==> src/rtl/bcd_disp_pkg.sv <==
// ============================================================================
// Module      : bcd_disp_pkg
// Description : Segment glyph constants and bit-order definitions shared by
//               the BCD scan display driver.
// Revision    : 1.0 - initial release
// ============================================================================
`default_nettype none

package bcd_disp_pkg;

    localparam int SEG_W     = 7;
    localparam int SEG_BIT_A = 0;
    localparam int SEG_BIT_B = 1;
    localparam int SEG_BIT_C = 2;
    localparam int SEG_BIT_D = 3;
    localparam int SEG_BIT_E = 4;
    localparam int SEG_BIT_F = 5;
    localparam int SEG_BIT_G = 6;

    // Glyphs are packed {g,f,e,d,c,b,a}, active-high
    localparam logic [SEG_W-1:0] SEG_0     = 7'b0111111;
    localparam logic [SEG_W-1:0] SEG_1     = 7'b0000110;
    localparam logic [SEG_W-1:0] SEG_2     = 7'b1011011;
    localparam logic [SEG_W-1:0] SEG_3     = 7'b1001111;
    localparam logic [SEG_W-1:0] SEG_4     = 7'b1100110;
    localparam logic [SEG_W-1:0] SEG_5     = 7'b1101101;
    localparam logic [SEG_W-1:0] SEG_6     = 7'b1111101;
    localparam logic [SEG_W-1:0] SEG_7     = 7'b0000111;
    localparam logic [SEG_W-1:0] SEG_8     = 7'b1111111;
    localparam logic [SEG_W-1:0] SEG_9     = 7'b1101111;
    localparam logic [SEG_W-1:0] SEG_DASH  = 7'b1000000;
    localparam logic [SEG_W-1:0] SEG_BLANK = 7'b0000000;

endpackage

`default_nettype wire

==> src/rtl/bcd_to_seg.sv <==
// ============================================================================
// Module      : bcd_to_seg
// Description : Combinational BCD to 7-segment decoder; codes 10-15 show a dash.
// Revision    : 1.0 - initial release
// ============================================================================
`default_nettype none

module bcd_to_seg
    import bcd_disp_pkg::*;
(
    input  logic [3:0]       bcd,
    output logic [SEG_W-1:0] seg
);

    always_comb begin
        case (bcd)
            4'd0:    seg = SEG_0;
            4'd1:    seg = SEG_1;
            4'd2:    seg = SEG_2;
            4'd3:    seg = SEG_3;
            4'd4:    seg = SEG_4;
            4'd5:    seg = SEG_5;
            4'd6:    seg = SEG_6;
            4'd7:    seg = SEG_7;
            4'd8:    seg = SEG_8;
            4'd9:    seg = SEG_9;
            default: seg = SEG_DASH;
        endcase
    end

endmodule

`default_nettype wire

==> src/rtl/bcd_scan_display.sv <==
// ============================================================================
// Module      : bcd_scan_display
// Description : Time-multiplexed 7-segment driver with frame-coherent digit
//               updates and a dark guard cycle per digit slot.
//               Optional macro LZ_BLANK_EN enables leading-zero blanking.
// Revision    : 1.0 - initial release
// ============================================================================
`default_nettype none

module bcd_scan_display
    import bcd_disp_pkg::*;
#(
    parameter int NUM_DIGITS = 4,
    parameter int SCAN_DIV   = 1000
) (
    input  logic                    clk,
    input  logic                    clr,
    input  logic [4*NUM_DIGITS-1:0] digits,
    input  logic                    load,
    output logic [SEG_W-1:0]        seg,
    output logic [NUM_DIGITS-1:0]   an,
    output logic                    frame_start
);

    localparam int c_p_w   = $clog2(SCAN_DIV);
    localparam int c_idx_w = (NUM_DIGITS > 1) ? $clog2(NUM_DIGITS) : 1;
    localparam logic [c_p_w-1:0]   c_p_last   = c_p_w'(SCAN_DIV - 1);
    localparam logic [c_idx_w-1:0] c_idx_last = c_idx_w'(NUM_DIGITS - 1);

    logic [c_p_w-1:0]        r_p;
    logic [c_idx_w-1:0]      r_idx;
    logic [4*NUM_DIGITS-1:0] r_shadow;
    logic [4*NUM_DIGITS-1:0] r_active;
    logic                    r_pend;
    logic [SEG_W-1:0]        r_seg;
    logic [NUM_DIGITS-1:0]   r_an;
    logic                    r_frame_start;

    logic                    w_boundary;
    logic                    w_dark;
    logic [3:0]              w_digit;
    logic [NUM_DIGITS-1:0]   w_onehot;
    logic [SEG_W-1:0]        w_seg_dec;
    logic                    w_blank;

    assign w_dark     = (r_p == '0);
    assign w_boundary = w_dark && (r_idx == '0);

    always_comb begin
        w_digit  = 4'd0;
        w_onehot = '0;
        for (int k = 0; k < NUM_DIGITS; k++) begin
            if (r_idx == c_idx_w'(k)) begin
                w_digit     = r_active[4*k +: 4];
                w_onehot[k] = 1'b1;
            end
        end
    end

    bcd_to_seg u_dec (
        .bcd (w_digit),
        .seg (w_seg_dec)
    );

`ifdef LZ_BLANK_EN
    logic [NUM_DIGITS-1:0] w_dig_zero;
    logic [NUM_DIGITS-1:0] w_lead_zero;

    genvar gk;
    generate
        for (gk = 0; gk < NUM_DIGITS; gk++) begin : g_dig_zero
            assign w_dig_zero[gk] = (r_active[4*gk +: 4] == 4'd0);
        end
    endgenerate

    // w_lead_zero[k]: every digit from k up to the most significant is zero
    always_comb begin
        logic v_run;
        v_run       = 1'b1;
        w_lead_zero = '0;
        for (int k = NUM_DIGITS - 1; k >= 0; k--) begin
            v_run          = v_run & w_dig_zero[k];
            w_lead_zero[k] = v_run;
        end
    end

    assign w_blank = (r_idx != '0) && w_lead_zero[r_idx];
`else
    assign w_blank = 1'b0;
`endif

    always_ff @(posedge clk) begin
        if (clr) begin
            r_p           <= '0;
            r_idx         <= '0;
            r_shadow      <= '0;
            r_active      <= '0;
            r_pend        <= 1'b0;
            r_seg         <= '0;
            r_an          <= '0;
            r_frame_start <= 1'b0;
        end else begin
            if (r_p == c_p_last) begin
                r_p   <= '0;
                r_idx <= (r_idx == c_idx_last) ? '0 : r_idx + 1'b1;
            end else begin
                r_p <= r_p + 1'b1;
            end

            if (load) begin
                r_shadow <= digits;
            end

            // A load on the boundary edge bypasses the shadow register
            if (w_boundary) begin
                if (load) begin
                    r_active <= digits;
                end else if (r_pend) begin
                    r_active <= r_shadow;
                end
                r_pend <= 1'b0;
            end else if (load) begin
                r_pend <= 1'b1;
            end

            r_an          <= w_dark ? '0 : w_onehot;
            r_seg         <= (w_dark || w_blank) ? SEG_BLANK : w_seg_dec;
            r_frame_start <= w_boundary;
        end
    end

    assign seg         = r_seg;
    assign an          = r_an;
    assign frame_start = r_frame_start;

endmodule

`default_nettype wire

==> config.mk <==
export PLATFORM = asap7
export DESIGN_NAME = bcd_scan_display
export DESIGN_NICKNAME = d
export VERILOG_FILES = /design/src/rtl/bcd_disp_pkg.sv /design/src/rtl/bcd_to_seg.sv /design/src/rtl/bcd_scan_display.sv
export SDC_FILE = /design/constraint.sdc
export NUM_CORES = 1
export LEC_CHECK = 0
export ABC_AREA = 0
export ABC_CLOCK_PERIOD_IN_PS = 520
export BUFFER_PORTS_ARGS = -buffer_cell BUFx4_ASAP7_75t_R
export CAP_MARGIN = 20
export CORE_MARGIN = 1
export CORE_UTILIZATION = 47
export CORNER = WC
export DETAILED_ROUTE_END_ITERATION = 12
export HOLD_SLACK_MARGIN = 2.0
export PLACE_DENSITY_LB_ADDON = 0.2
export SYNTH_ARGS = -nofsm -noshare
export SYNTH_HDL_FRONTEND = slang
export SYNTH_SLANG_ARGS = --single-unit
==> constraint.sdc <==
# times in ps, capacitances in fF
create_clock -name clk -period 520 [get_ports clk]
set_input_delay 52 -clock clk [delete_from_list [all_inputs] [get_ports clk]]
set_output_delay 52 -clock clk [all_outputs]
set_load 2 [all_outputs]
==> summary.md, run 1 <==
| Metric | Value |
|---|---|
| Status | complete, no violations |
| Final setup viols | 0 |
| Crit Path Class | register to register |
| Synth top area share | 42.2% |
| Htree depth | 3 |
| Residual DRC | 0 |
| Peak supply drop | ~1100 uV |
| Final period utilization | about 85% |
| Warnings, synthesis | 1 |
| R2r startpoint | r_p[0] |
| Syn Nets | 317 |
| Compound-Gate Fraction of Synth Area | a little under a fifth |
| Largest family of logic cells by synthesized area | simple AND/OR/NAND/NOR gates |
| Number of port buffers | 30 |
| Largest net degree at the start of global routing | 33 |
| Worst setup EP type | register |
| Synth top cells by count | 57 x DFFHQNx1, 47 x NAND2x1, 33 x INVx1 |
| Adder-cell share of the synthesized area | 0% |
| Number of global-route vias before repair | 2045 |
| Syn Inst Count | 298 |
| Pre-antenna DRT Iters | 4 |
| Slew margin rel. | roughly two thirds |
| Share of post-route cells with drive strength above 1 | 37.8% |
| R2R Path End | r_active[9] |
| Worst setup SP type | register |
| Area of the die | roughly 120 um^2 |
| Worst-path clk slew | 42 ps |
| Starting DRT DRC Count | 39 |
| Post-Syn Area per Cell | 0.132 um^2 |
| Setup TNS | 0 ps |
| Worst path arrival time | 528 ps |
| Min Tclk post-route | 443 ps |
| CTS tree | done |
| Post-synth ARST share | 0% |
| TritonCTS Sinks | 57 |
| Fmax | between 2000 and 2500 MHz |
| Antenna Nets Post-Route | 0 |
| Num ports | 31 |
| Tot GR Track Use | 5.53% |
| Crit-path max FO | 32 |
| Power density cells | 4980 nW/um^2 |
| Vias per Instance | 5.76 |
| Fill cell count | 420 |
| Clk_skew | 8.49 ps |
| Worst Hold Launch | clr |
| P&R area growth vs syn | 11.7% |
| Ranking of synthesized cells by area | DFFHQNx1 42%, NAND2x1 10%, OA211x2 7.7%, OAI21x1 5.0%, NOR2x1 4.9% |
| Leakage | 512 nW |
| RSZ-0062 raised after global routing | no |
| Clock Latency Late Sink | 90 ps |
| Ys flop type | DFFHQNx1 |
| Post-CTS setup repair buffer count | 0 |
| Critical Path RT | 605 ps |
| Chip Height | 11.2 um |
| Synth Register Bits | 57 |
| Post-synthesis xor/xnor area fraction | under 10% |
| GP Congestion | about 0.57 |
| N_diodes | 0 |
| Hold path cells | 2 |
| Effective utilization at floorplan | between 40% and 50% |
| Dpl hpwl | between 300 and 400 um |
| CTS Buf Count | 9 |
| Number of max-cap violations | 0 |
| Register-to-Register Path Depth | 6 |
| Overflow after GRT | 0 |
| Tot Pwr | around 0.22 mW |
| R2r setup slk | 77 ps |
| Sequential share of the synthesized area | approximately 42% |
| Leading area contributor after synthesis | DFFHQNx1 |
| Hold WC Path Type | input pin to register |
| Hold Path End | frame_start |
| Routed wire per std cell | 1.34 um |
| Core Box Area | 80.8 um^2 |
| Overall routed net length | 533 um |
| Pins over their slew limit | 0 |
| Die Span X | approximately 11 um |
| CTS root buffer | BUFx2 |
| Wire length of the first global-routing pass | 880 um |
| Most common cell in the netlist | DFFHQNx1 |
| Row count | 33 |
| Critical Path Start | r_p[0] |
| Netlist Area Pre-Place | 39.4 um^2 |
| DR vias | ~2300 |
| Final hold vios | 0 |
| Simple-gate share of the synthesized area | approximately a quarter |
| Net count, final | 349 |
| CTS max path bufs | 2 |
| Worst-Margin Slew | 108 ps |
| Yosys cell types | 27 |
==> critical path: stages (launching register included) <==
cell and delay (ps):
DFFHQNx1 111, AND4x1 57, AND4x2 65, AND4x2 55
BUFx5 60, NAND2x1 23, OA211x2 54
==> final cells by class <==
type	count	area [um^2]	area share (%)
timing repair buffer	52	4.77	10.8
clock buffer	14	1.11	2.52
tap	66	1.92	4.38
sequential	57	16.6	37.8
multi-input combinational	177	18.1	41.1
inverter	33	1.46	3.32
==> where the power goes <==
group          switching, mW  internal [mW]  leakage, nW
logic                 0.0217         0.0240          341
clock network         0.0327         0.0233         15.1
registers            0.00379          0.113          156
total                 0.0582          0.160          512
==> worst max-delay path by stage <==
| stage | endpoint | slack (ps) | cells past startpoint |
|---|---|---|---|
| 6_report | r_active[9] | 77 | 6 |
| 4_1_cts | r_active[4] | 80 | 6 |
| 3_3_place_gp | seg[3] | 92 | 5 |
| 3_5_place_dp | r_active[4] | 88 | 6 |
| 2_1_floorplan | r_active[10] | 87 | 7 |
| 5_1_grt | r_active[8] | 65 | 6 |
==> sequential cells by signal, summed over array words and instances, names as in the netlist <==
| register | flops |
|---|---|
| frame_start | 1 |
| r_active | 16 |
| seg | 7 |
| r_shadow | 16 |
| r_pend | 1 |
| r_p | 10 |
| r_idx | 2 |
| an | 4 |
==> through the flow <==
step	util, %	cell area (um^2)	hold slack [ps]	std cells	worst slack (ps)
2_1_floorplan	-	39.4	65.5	298	87.2
3_3_place_gp	51.6	41.7	92.4	369	92.4
6_report	54.4	43.9	21.6	399	77.1
5_1_grt	54.4	43.9	16.3	399	64.6
4_1_cts	53.0	42.9	2.02	384	80.2
3_5_place_dp	51.6	41.7	92.0	369	88.1
==> metal layers <==
layer / share of wire, % / routed length (um) / track usage (%) / up-vias
M1: - / - / - / 1026
M2: 46 / 247 / 13.2 / 1163
M3: 43 / 231 / 9.29 / 89
M4: 6.8 / 36 / 2.09 / 19
M5: 3.4 / 18 / 2.75 / 0
M6: 0 / 0 / 0 / 0
M7: 0 / 0 / 0 / -
==> layout by cell type (no fill, tap or decap), types with 2 or more instances in the layout <==
cell and count:
AO211x2 2, OAI21x1 17, AND4x2 2, OR2x2 8, AO21x1 2, OA211x2 26, XOR2x2 2, OR3x1 6
AOI21x1 3, DFFHQNx1 57, BUFx5 2, INVx1 32, NOR2x1 22, AND2x2 10, BUFx4 30, AND3x1 12
OA21x2 6, BUFx2 31, NAND2x1 47, AND4x1 2, BUFx4f 2, AOI211x1 3, OR5x1 2
==> cell families (layout without fill, tap and decap cells) <==
logic type                after synthesis  count (layout)
DFF                                    57              57
xor gates and xnor gates                3               3
AOI/OAI and AO/OA                      61              61
and+or+nand+nor                       113             113
buffers and inverters                  64              99
==> timing repair <==
item | CTS | global route
gates resized for setup | 0 | 0
endpoints found under the hold margin | 1 | 15
hold buffers | 1 | 15
Note: power is estimated with default switching activity, not from simulation.
==> run 2: changes to the inputs <==
--- a/config.mk
+++ b/config.mk
@@ -6,7 +6,7 @@
 export NUM_CORES = 1
 export LEC_CHECK = 0
 export ABC_AREA = 0
-export ABC_CLOCK_PERIOD_IN_PS = 520
+export ABC_CLOCK_PERIOD_IN_PS = 452
 export BUFFER_PORTS_ARGS = -buffer_cell BUFx4_ASAP7_75t_R
 export CAP_MARGIN = 20
 export CORE_MARGIN = 1
@@ -15,6 +15,7 @@
 export DETAILED_ROUTE_END_ITERATION = 12
 export HOLD_SLACK_MARGIN = 2.0
 export PLACE_DENSITY_LB_ADDON = 0.2
+export SKIP_CTS_REPAIR_TIMING = 1
 export SYNTH_ARGS = -nofsm -noshare
 export SYNTH_HDL_FRONTEND = slang
 export SYNTH_SLANG_ARGS = --single-unit
==> constraint.sdc (replaced) <==
# times in ps, capacitances in fF
create_clock -name clk -period 452 [get_ports clk]
set_input_delay 45.2 -clock clk [delete_from_list [all_inputs] [get_ports clk]]
set_output_delay 45.2 -clock clk [all_outputs]
set_load 2 [all_outputs]
==> summary.md, run 2 (synthesis results as in run 1) <==
| Metric | Value |
|---|---|
| Status | complete, no violations |
| Largest registers | r_active: 16 flops, r_shadow: 16 flops, r_p: 10 flops |
| Worst setup EP type | register |
| Tot GR Track Use | about 6% |
| Worst path max stage delay | 103 ps |
| N_diodes | 0 |
| RSZ-0062 raised after global routing | no |
| Largest net degree at the start of global routing | 33 |
| Chip Height | 11.2 um |
| Crit Path Class | register to register |
| Num ports | 31 |
| Power density cells | 5970 nW/um^2 |
| Net count, final | 355 |
| Hold WC Path Type | input pin to register |
| Worst-path clk slew | 44 ps |
| Final setup viols | 0 |
| Effective utilization at floorplan | 48.7% |
| CTS Buf Count | 9 |
| Die Span X | ~11 um |
| Number of max-cap violations | 0 |
| GP Congestion | 0.559 |
| Routed wire per std cell | 1.35 um |
| Hold_ws | about 11 ps |
| Antenna Nets Post-Route | 0 |
| Vias per Instance | slightly below 6 |
| CP Buf/Inv Count | 1 |
| Critical Path RT | 540 ps |
| Most common cell after layout, fill and taps aside | DFFHQNx1 |
| Slew margin rel. | roughly 60% |
| Crit-path max FO | 18 |
| CTS root buffer | BUFx2 |
| Worst setup SP type | register |
| Row count | 33 |
| Core Box Area | 80.8 um^2 |
| Min Tclk post-route | ~420 ps |
| Finished Cell Area | 44.8 um^2 |
| Fill cell count | 409 |
| Dpl hpwl | roughly 400 um |
| Final period utilization | a little over nine tenths |
| Pins over their slew limit | 0 |
| Fmax | 2360 MHz |
| CTS tree | done |
| Leakage | around 530 nW |
| Number of global-route vias before repair | 2157 |
| Share of post-route cells with drive strength above 1 | 39.3% |
| Worst path arrival time | 513 ps |
| Number of port buffers | 30 |
| Fin util | 55.4% |
| Htree depth | 3 |
| Starting DRT DRC Count | 94 |
| CTS max path bufs | 2 |
| Critical-path cell list | AND4x1 > AND4x2 > AND4x2 > BUFx5 > NAND2x1 > OA211x2 |
| Clk_skew | 8.86 ps |
| Crit path max-delay cell type | DFFHQNx1 |
| Overall routed net length | 551 um |
| Residual DRC | 0 |
| Wire length of the first global-routing pass | around 940 um |
| Most frequent cells in the layout | 57 x DFFHQNx1, 47 x NAND2x1, 36 x BUFx2 |
| Multi-input logic area | 18.1 um^2 |
| Reg area | approximately 17 um^2 |
| Setup TNS | 0 ps |
| Final hold vios | 0 |
| Pre-antenna DRT Iters | 4 |
| Area of the die | 124 um^2 |
| DP Area | about 42 um^2 |
| Most used cell, CP | AND4x2 |
| Clock Latency Late Sink | roughly 90 ps |
| P&R area growth vs syn | 13.9% |
| Overflow after GRT | 0 |
| Worst-Margin Slew | 128 ps |
| Peak supply drop | 1590 uV |
| DR vias | 2373 |
| CP top delay family | simple AND/OR/NAND/NOR gates |
| TritonCTS Sinks | 57 |
==> run 2: area by class of cell <==
cell class	count	share of cell area, %
Sequential cell	57	37.1
Multi-Input combinational cell	177	40.3
Clock buffer	15	3.12
Tap cell	66	4.29
Timing Repair Buffer	58	11.8
Clock inverter	1	0.163
Inverter	33	3.25
==> run 2: worst min-delay path, cell delays in order <==
cell     delay (ps)
BUFx4            34
INVx2            12
NAND2x1          14
AND3x1           23
==> run 2: path summary, 6_finish.rpt <==
path,from,end,slack [ps],depth (start not counted)
setup reg to reg,r_p[4],r_active[13],28,6
setup / recovery,r_p[4],r_active[13],28,6
hold reg to reg,r_pend,r_pend,90,2
hold / removal,load,r_pend,11,4
==> run 2: per-layer routing <==
metal | routed length [um] | global-route usage, % | vias up
M6 | 0 | 0 | 0
M5 | 20 | 2.65 | 0
M7 | 0 | 0 | -
M2 | 243 | 13.3 | 1229
M1 | - | - | 1040
M3 | 245 | 10.6 | 83
M4 | 42 | 2.84 | 21
==> run 2: power by group <==
| group | switching [mW] | internal [mW] | leakage [nW] |
|---|---|---|---|
| Sequential | 0.00423 | 0.130 | 156 |
| Combinational | 0.0254 | 0.0281 | 352 |
| Clock | 0.0411 | 0.0388 | 22.7 |
| Total | 0.0707 | 0.196 | 531 |
==> run 2: stage by stage <==
step                instances  setup slack [ps]  power, mW
finish                    407              27.9      0.268
floorplan                 298              19.2      0.189
CTS                       391              30.7      0.268
detailed placement        375              35.9      0.191
global route              407              21.5      0.277
global placement          375              39.1      0.191
==> run 3: changes to the inputs <==
--- a/config.mk
+++ b/config.mk
@@ -7,10 +7,10 @@
 export LEC_CHECK = 0
 export ABC_AREA = 0
 export ABC_CLOCK_PERIOD_IN_PS = 452
-export BUFFER_PORTS_ARGS = -buffer_cell BUFx4_ASAP7_75t_R
+export BUFFER_PORTS_ARGS = -buffer_cell BUFx2_ASAP7_75t_R
 export CAP_MARGIN = 20
 export CORE_MARGIN = 1
-export CORE_UTILIZATION = 47
+export CORE_UTILIZATION = 39
 export CORNER = WC
 export DETAILED_ROUTE_END_ITERATION = 12
 export HOLD_SLACK_MARGIN = 2.0
==> summary.md, run 3 (synthesis results as in run 1) <==
| Metric | Value |
|---|---|
| Worst-path clk slew | 44 ps |
| Most common cell after layout, fill and taps aside | BUFx2 |
| M2 usage | 12.9% |
| Clk_skew | 10.2 ps |
| Row count | 36 |
| Net count, final | 360 |
| Overall routed net length | 592 um |
| Share of post-route cells with drive strength above 1 | between 40% and 50% |
| Clock Latency Late Sink | 93 ps |
| Multi-input logic area | about 18 um^2 |
| Hold WC Path Type | input pin to register |
| GP Congestion | 0.533 |
| Htree depth | 3 |
| Antenna Nets Post-Route | 0 |
| DR vias | 2396 |
| Starting DRT DRC Count | 82 |
| Number of max-cap violations | 0 |
| Setup TNS | 0 ps |
| Largest registers | r_active: 16 flops, r_shadow: 16 flops, r_p: 10 flops |
| Die Span X | 12.0 um |
| Overflow after GRT | 0 |
| DP Worst Slack | 40.5 ps |
| Num ports | 31 |
| Pins over their slew limit | 0 |
| Wire length of the first global-routing pass | 992 um |
| Routed wire per std cell | 1.42 um |
| Critical Path RT | 536 ps |
| M3 capacity usage during global routing | 8.71% |
| Peak supply drop | 1750 uV |
| CTS tree | done |
| CTS root buffer | BUFx2 |
| Largest net degree at the start of global routing | 33 |
| Number of port buffers | 30 |
| Core Box Area | 97.1 um^2 |
| Final hold vios | 0 |
| Global routing M4 resource utilization | 2.74% |
| Crit Path Class | register to register |
| Final setup viols | 0 |
| Dpl hpwl | between 400 and 500 um |
| Fin util | 45.8% |
| TritonCTS Sinks | 57 |
| Worst setup EP type | register |
| Most frequent cells in the layout | 68 x BUFx2, 57 x DFFHQNx1, 47 x NAND2x1 |
| Vias per Instance | roughly 5.7 |
| Residual DRC | 0 |
| Worst-Margin Slew | 140 ps |
| Final worst slack | 25.8 ps |
| CTS Buf Count | 9 |
| Slew margin rel. | 56.3% |
| P&R area growth vs syn | 13.0% |
| Worst path arrival time | 510 ps |
| Reg area | 16.6 um^2 |
| Number of global-route vias before repair | 2187 |
| Min Tclk post-route | 426 ps |
| Area of the die | 145 um^2 |
| Worst setup SP type | register |
| Final period utilization | between 90 and 100% |
| RSZ-0062 raised after global routing | no |
| Leakage | between 500 and 600 nW |
| Effective utilization at floorplan | around 41% |
| Tot GR Track Use | ~5.3% |
| Pre-antenna DRT Iters | 4 |
| Power density cells | 5920 nW/um^2 |
| Fmax | 2350 MHz |
| N_diodes | 0 |
| Fill cell count | 516 |
| Chip Height | 12.0 um |
| GR peak layer | M2 |
| Status | complete, no violations |
| Crit-path max FO | 32 |
| CTS max path bufs | 2 |
-- run 3: worst paths after layout --
| kind | start | end | slack [ps] | cells past startpoint |
|---|---|---|---|---|
| max | r_p[1] | r_active[10] | 26 | 6 |
| min | clr | frame_start | 9 | 3 |
| max reg2reg | r_p[1] | r_active[10] | 26 | 6 |
| min reg2reg | r_shadow[15] | r_shadow[15] | 92 | 3 |
-- run 3: power breakdown --
part,leakage [nW],internal [mW],total (mW),switching (mW)
logic,328,0.0258,0.0519,0.0258
clock network,21.3,0.0360,0.0775,0.0415
registers,156,0.130,0.134,0.00425
-- run 3: critical path, cell delays in order (launching register included) --
cell and delay [ps]:
DFFHQNx1 107, AND4x1 55, AND4x2 66, AND4x2 58, BUFx6f 48, NAND2x1 21
OA211x2 54
-- run 3: final cells by class --
cell class                 instances  area share, %
multi-input combinational        177           40.6
clock inverter                     1          0.164
sequential                        57           37.4
tap                               72           4.72
timing repair buffer              63           10.9
inverter                          33           3.28
clock buffer                      14           2.98
-- run 3: routing by layer --
| layer | part of all wire (%) | vias up | routed length (um) |
|---|---|---|---|
| M1 | - | 1049 | - |
| M2 | 47 | 1238 | 278 |
| M3 | 43 | 95 | 256 |
| M4 | 7.3 | 14 | 43 |
| M5 | 2.0 | 0 | 12 |
| M6 | 0 | 0 | 0 |
| M7 | 0 | - | 0 |
-- run 3: metrics by stage --
step | hold slack [ps] | power [mW] | area [um^2] | std cells
floorplan | 58.7 | 0.189 | 39.4 | 298
global placement | 88.5 | 0.188 | 41.6 | 382
detailed placement | 87.9 | 0.189 | 41.6 | 382
CTS | -22.8 | 0.263 | 43.0 | 397
global route | 1.95 | 0.272 | 44.5 | 417
finish | 8.61 | 0.263 | 44.5 | 417
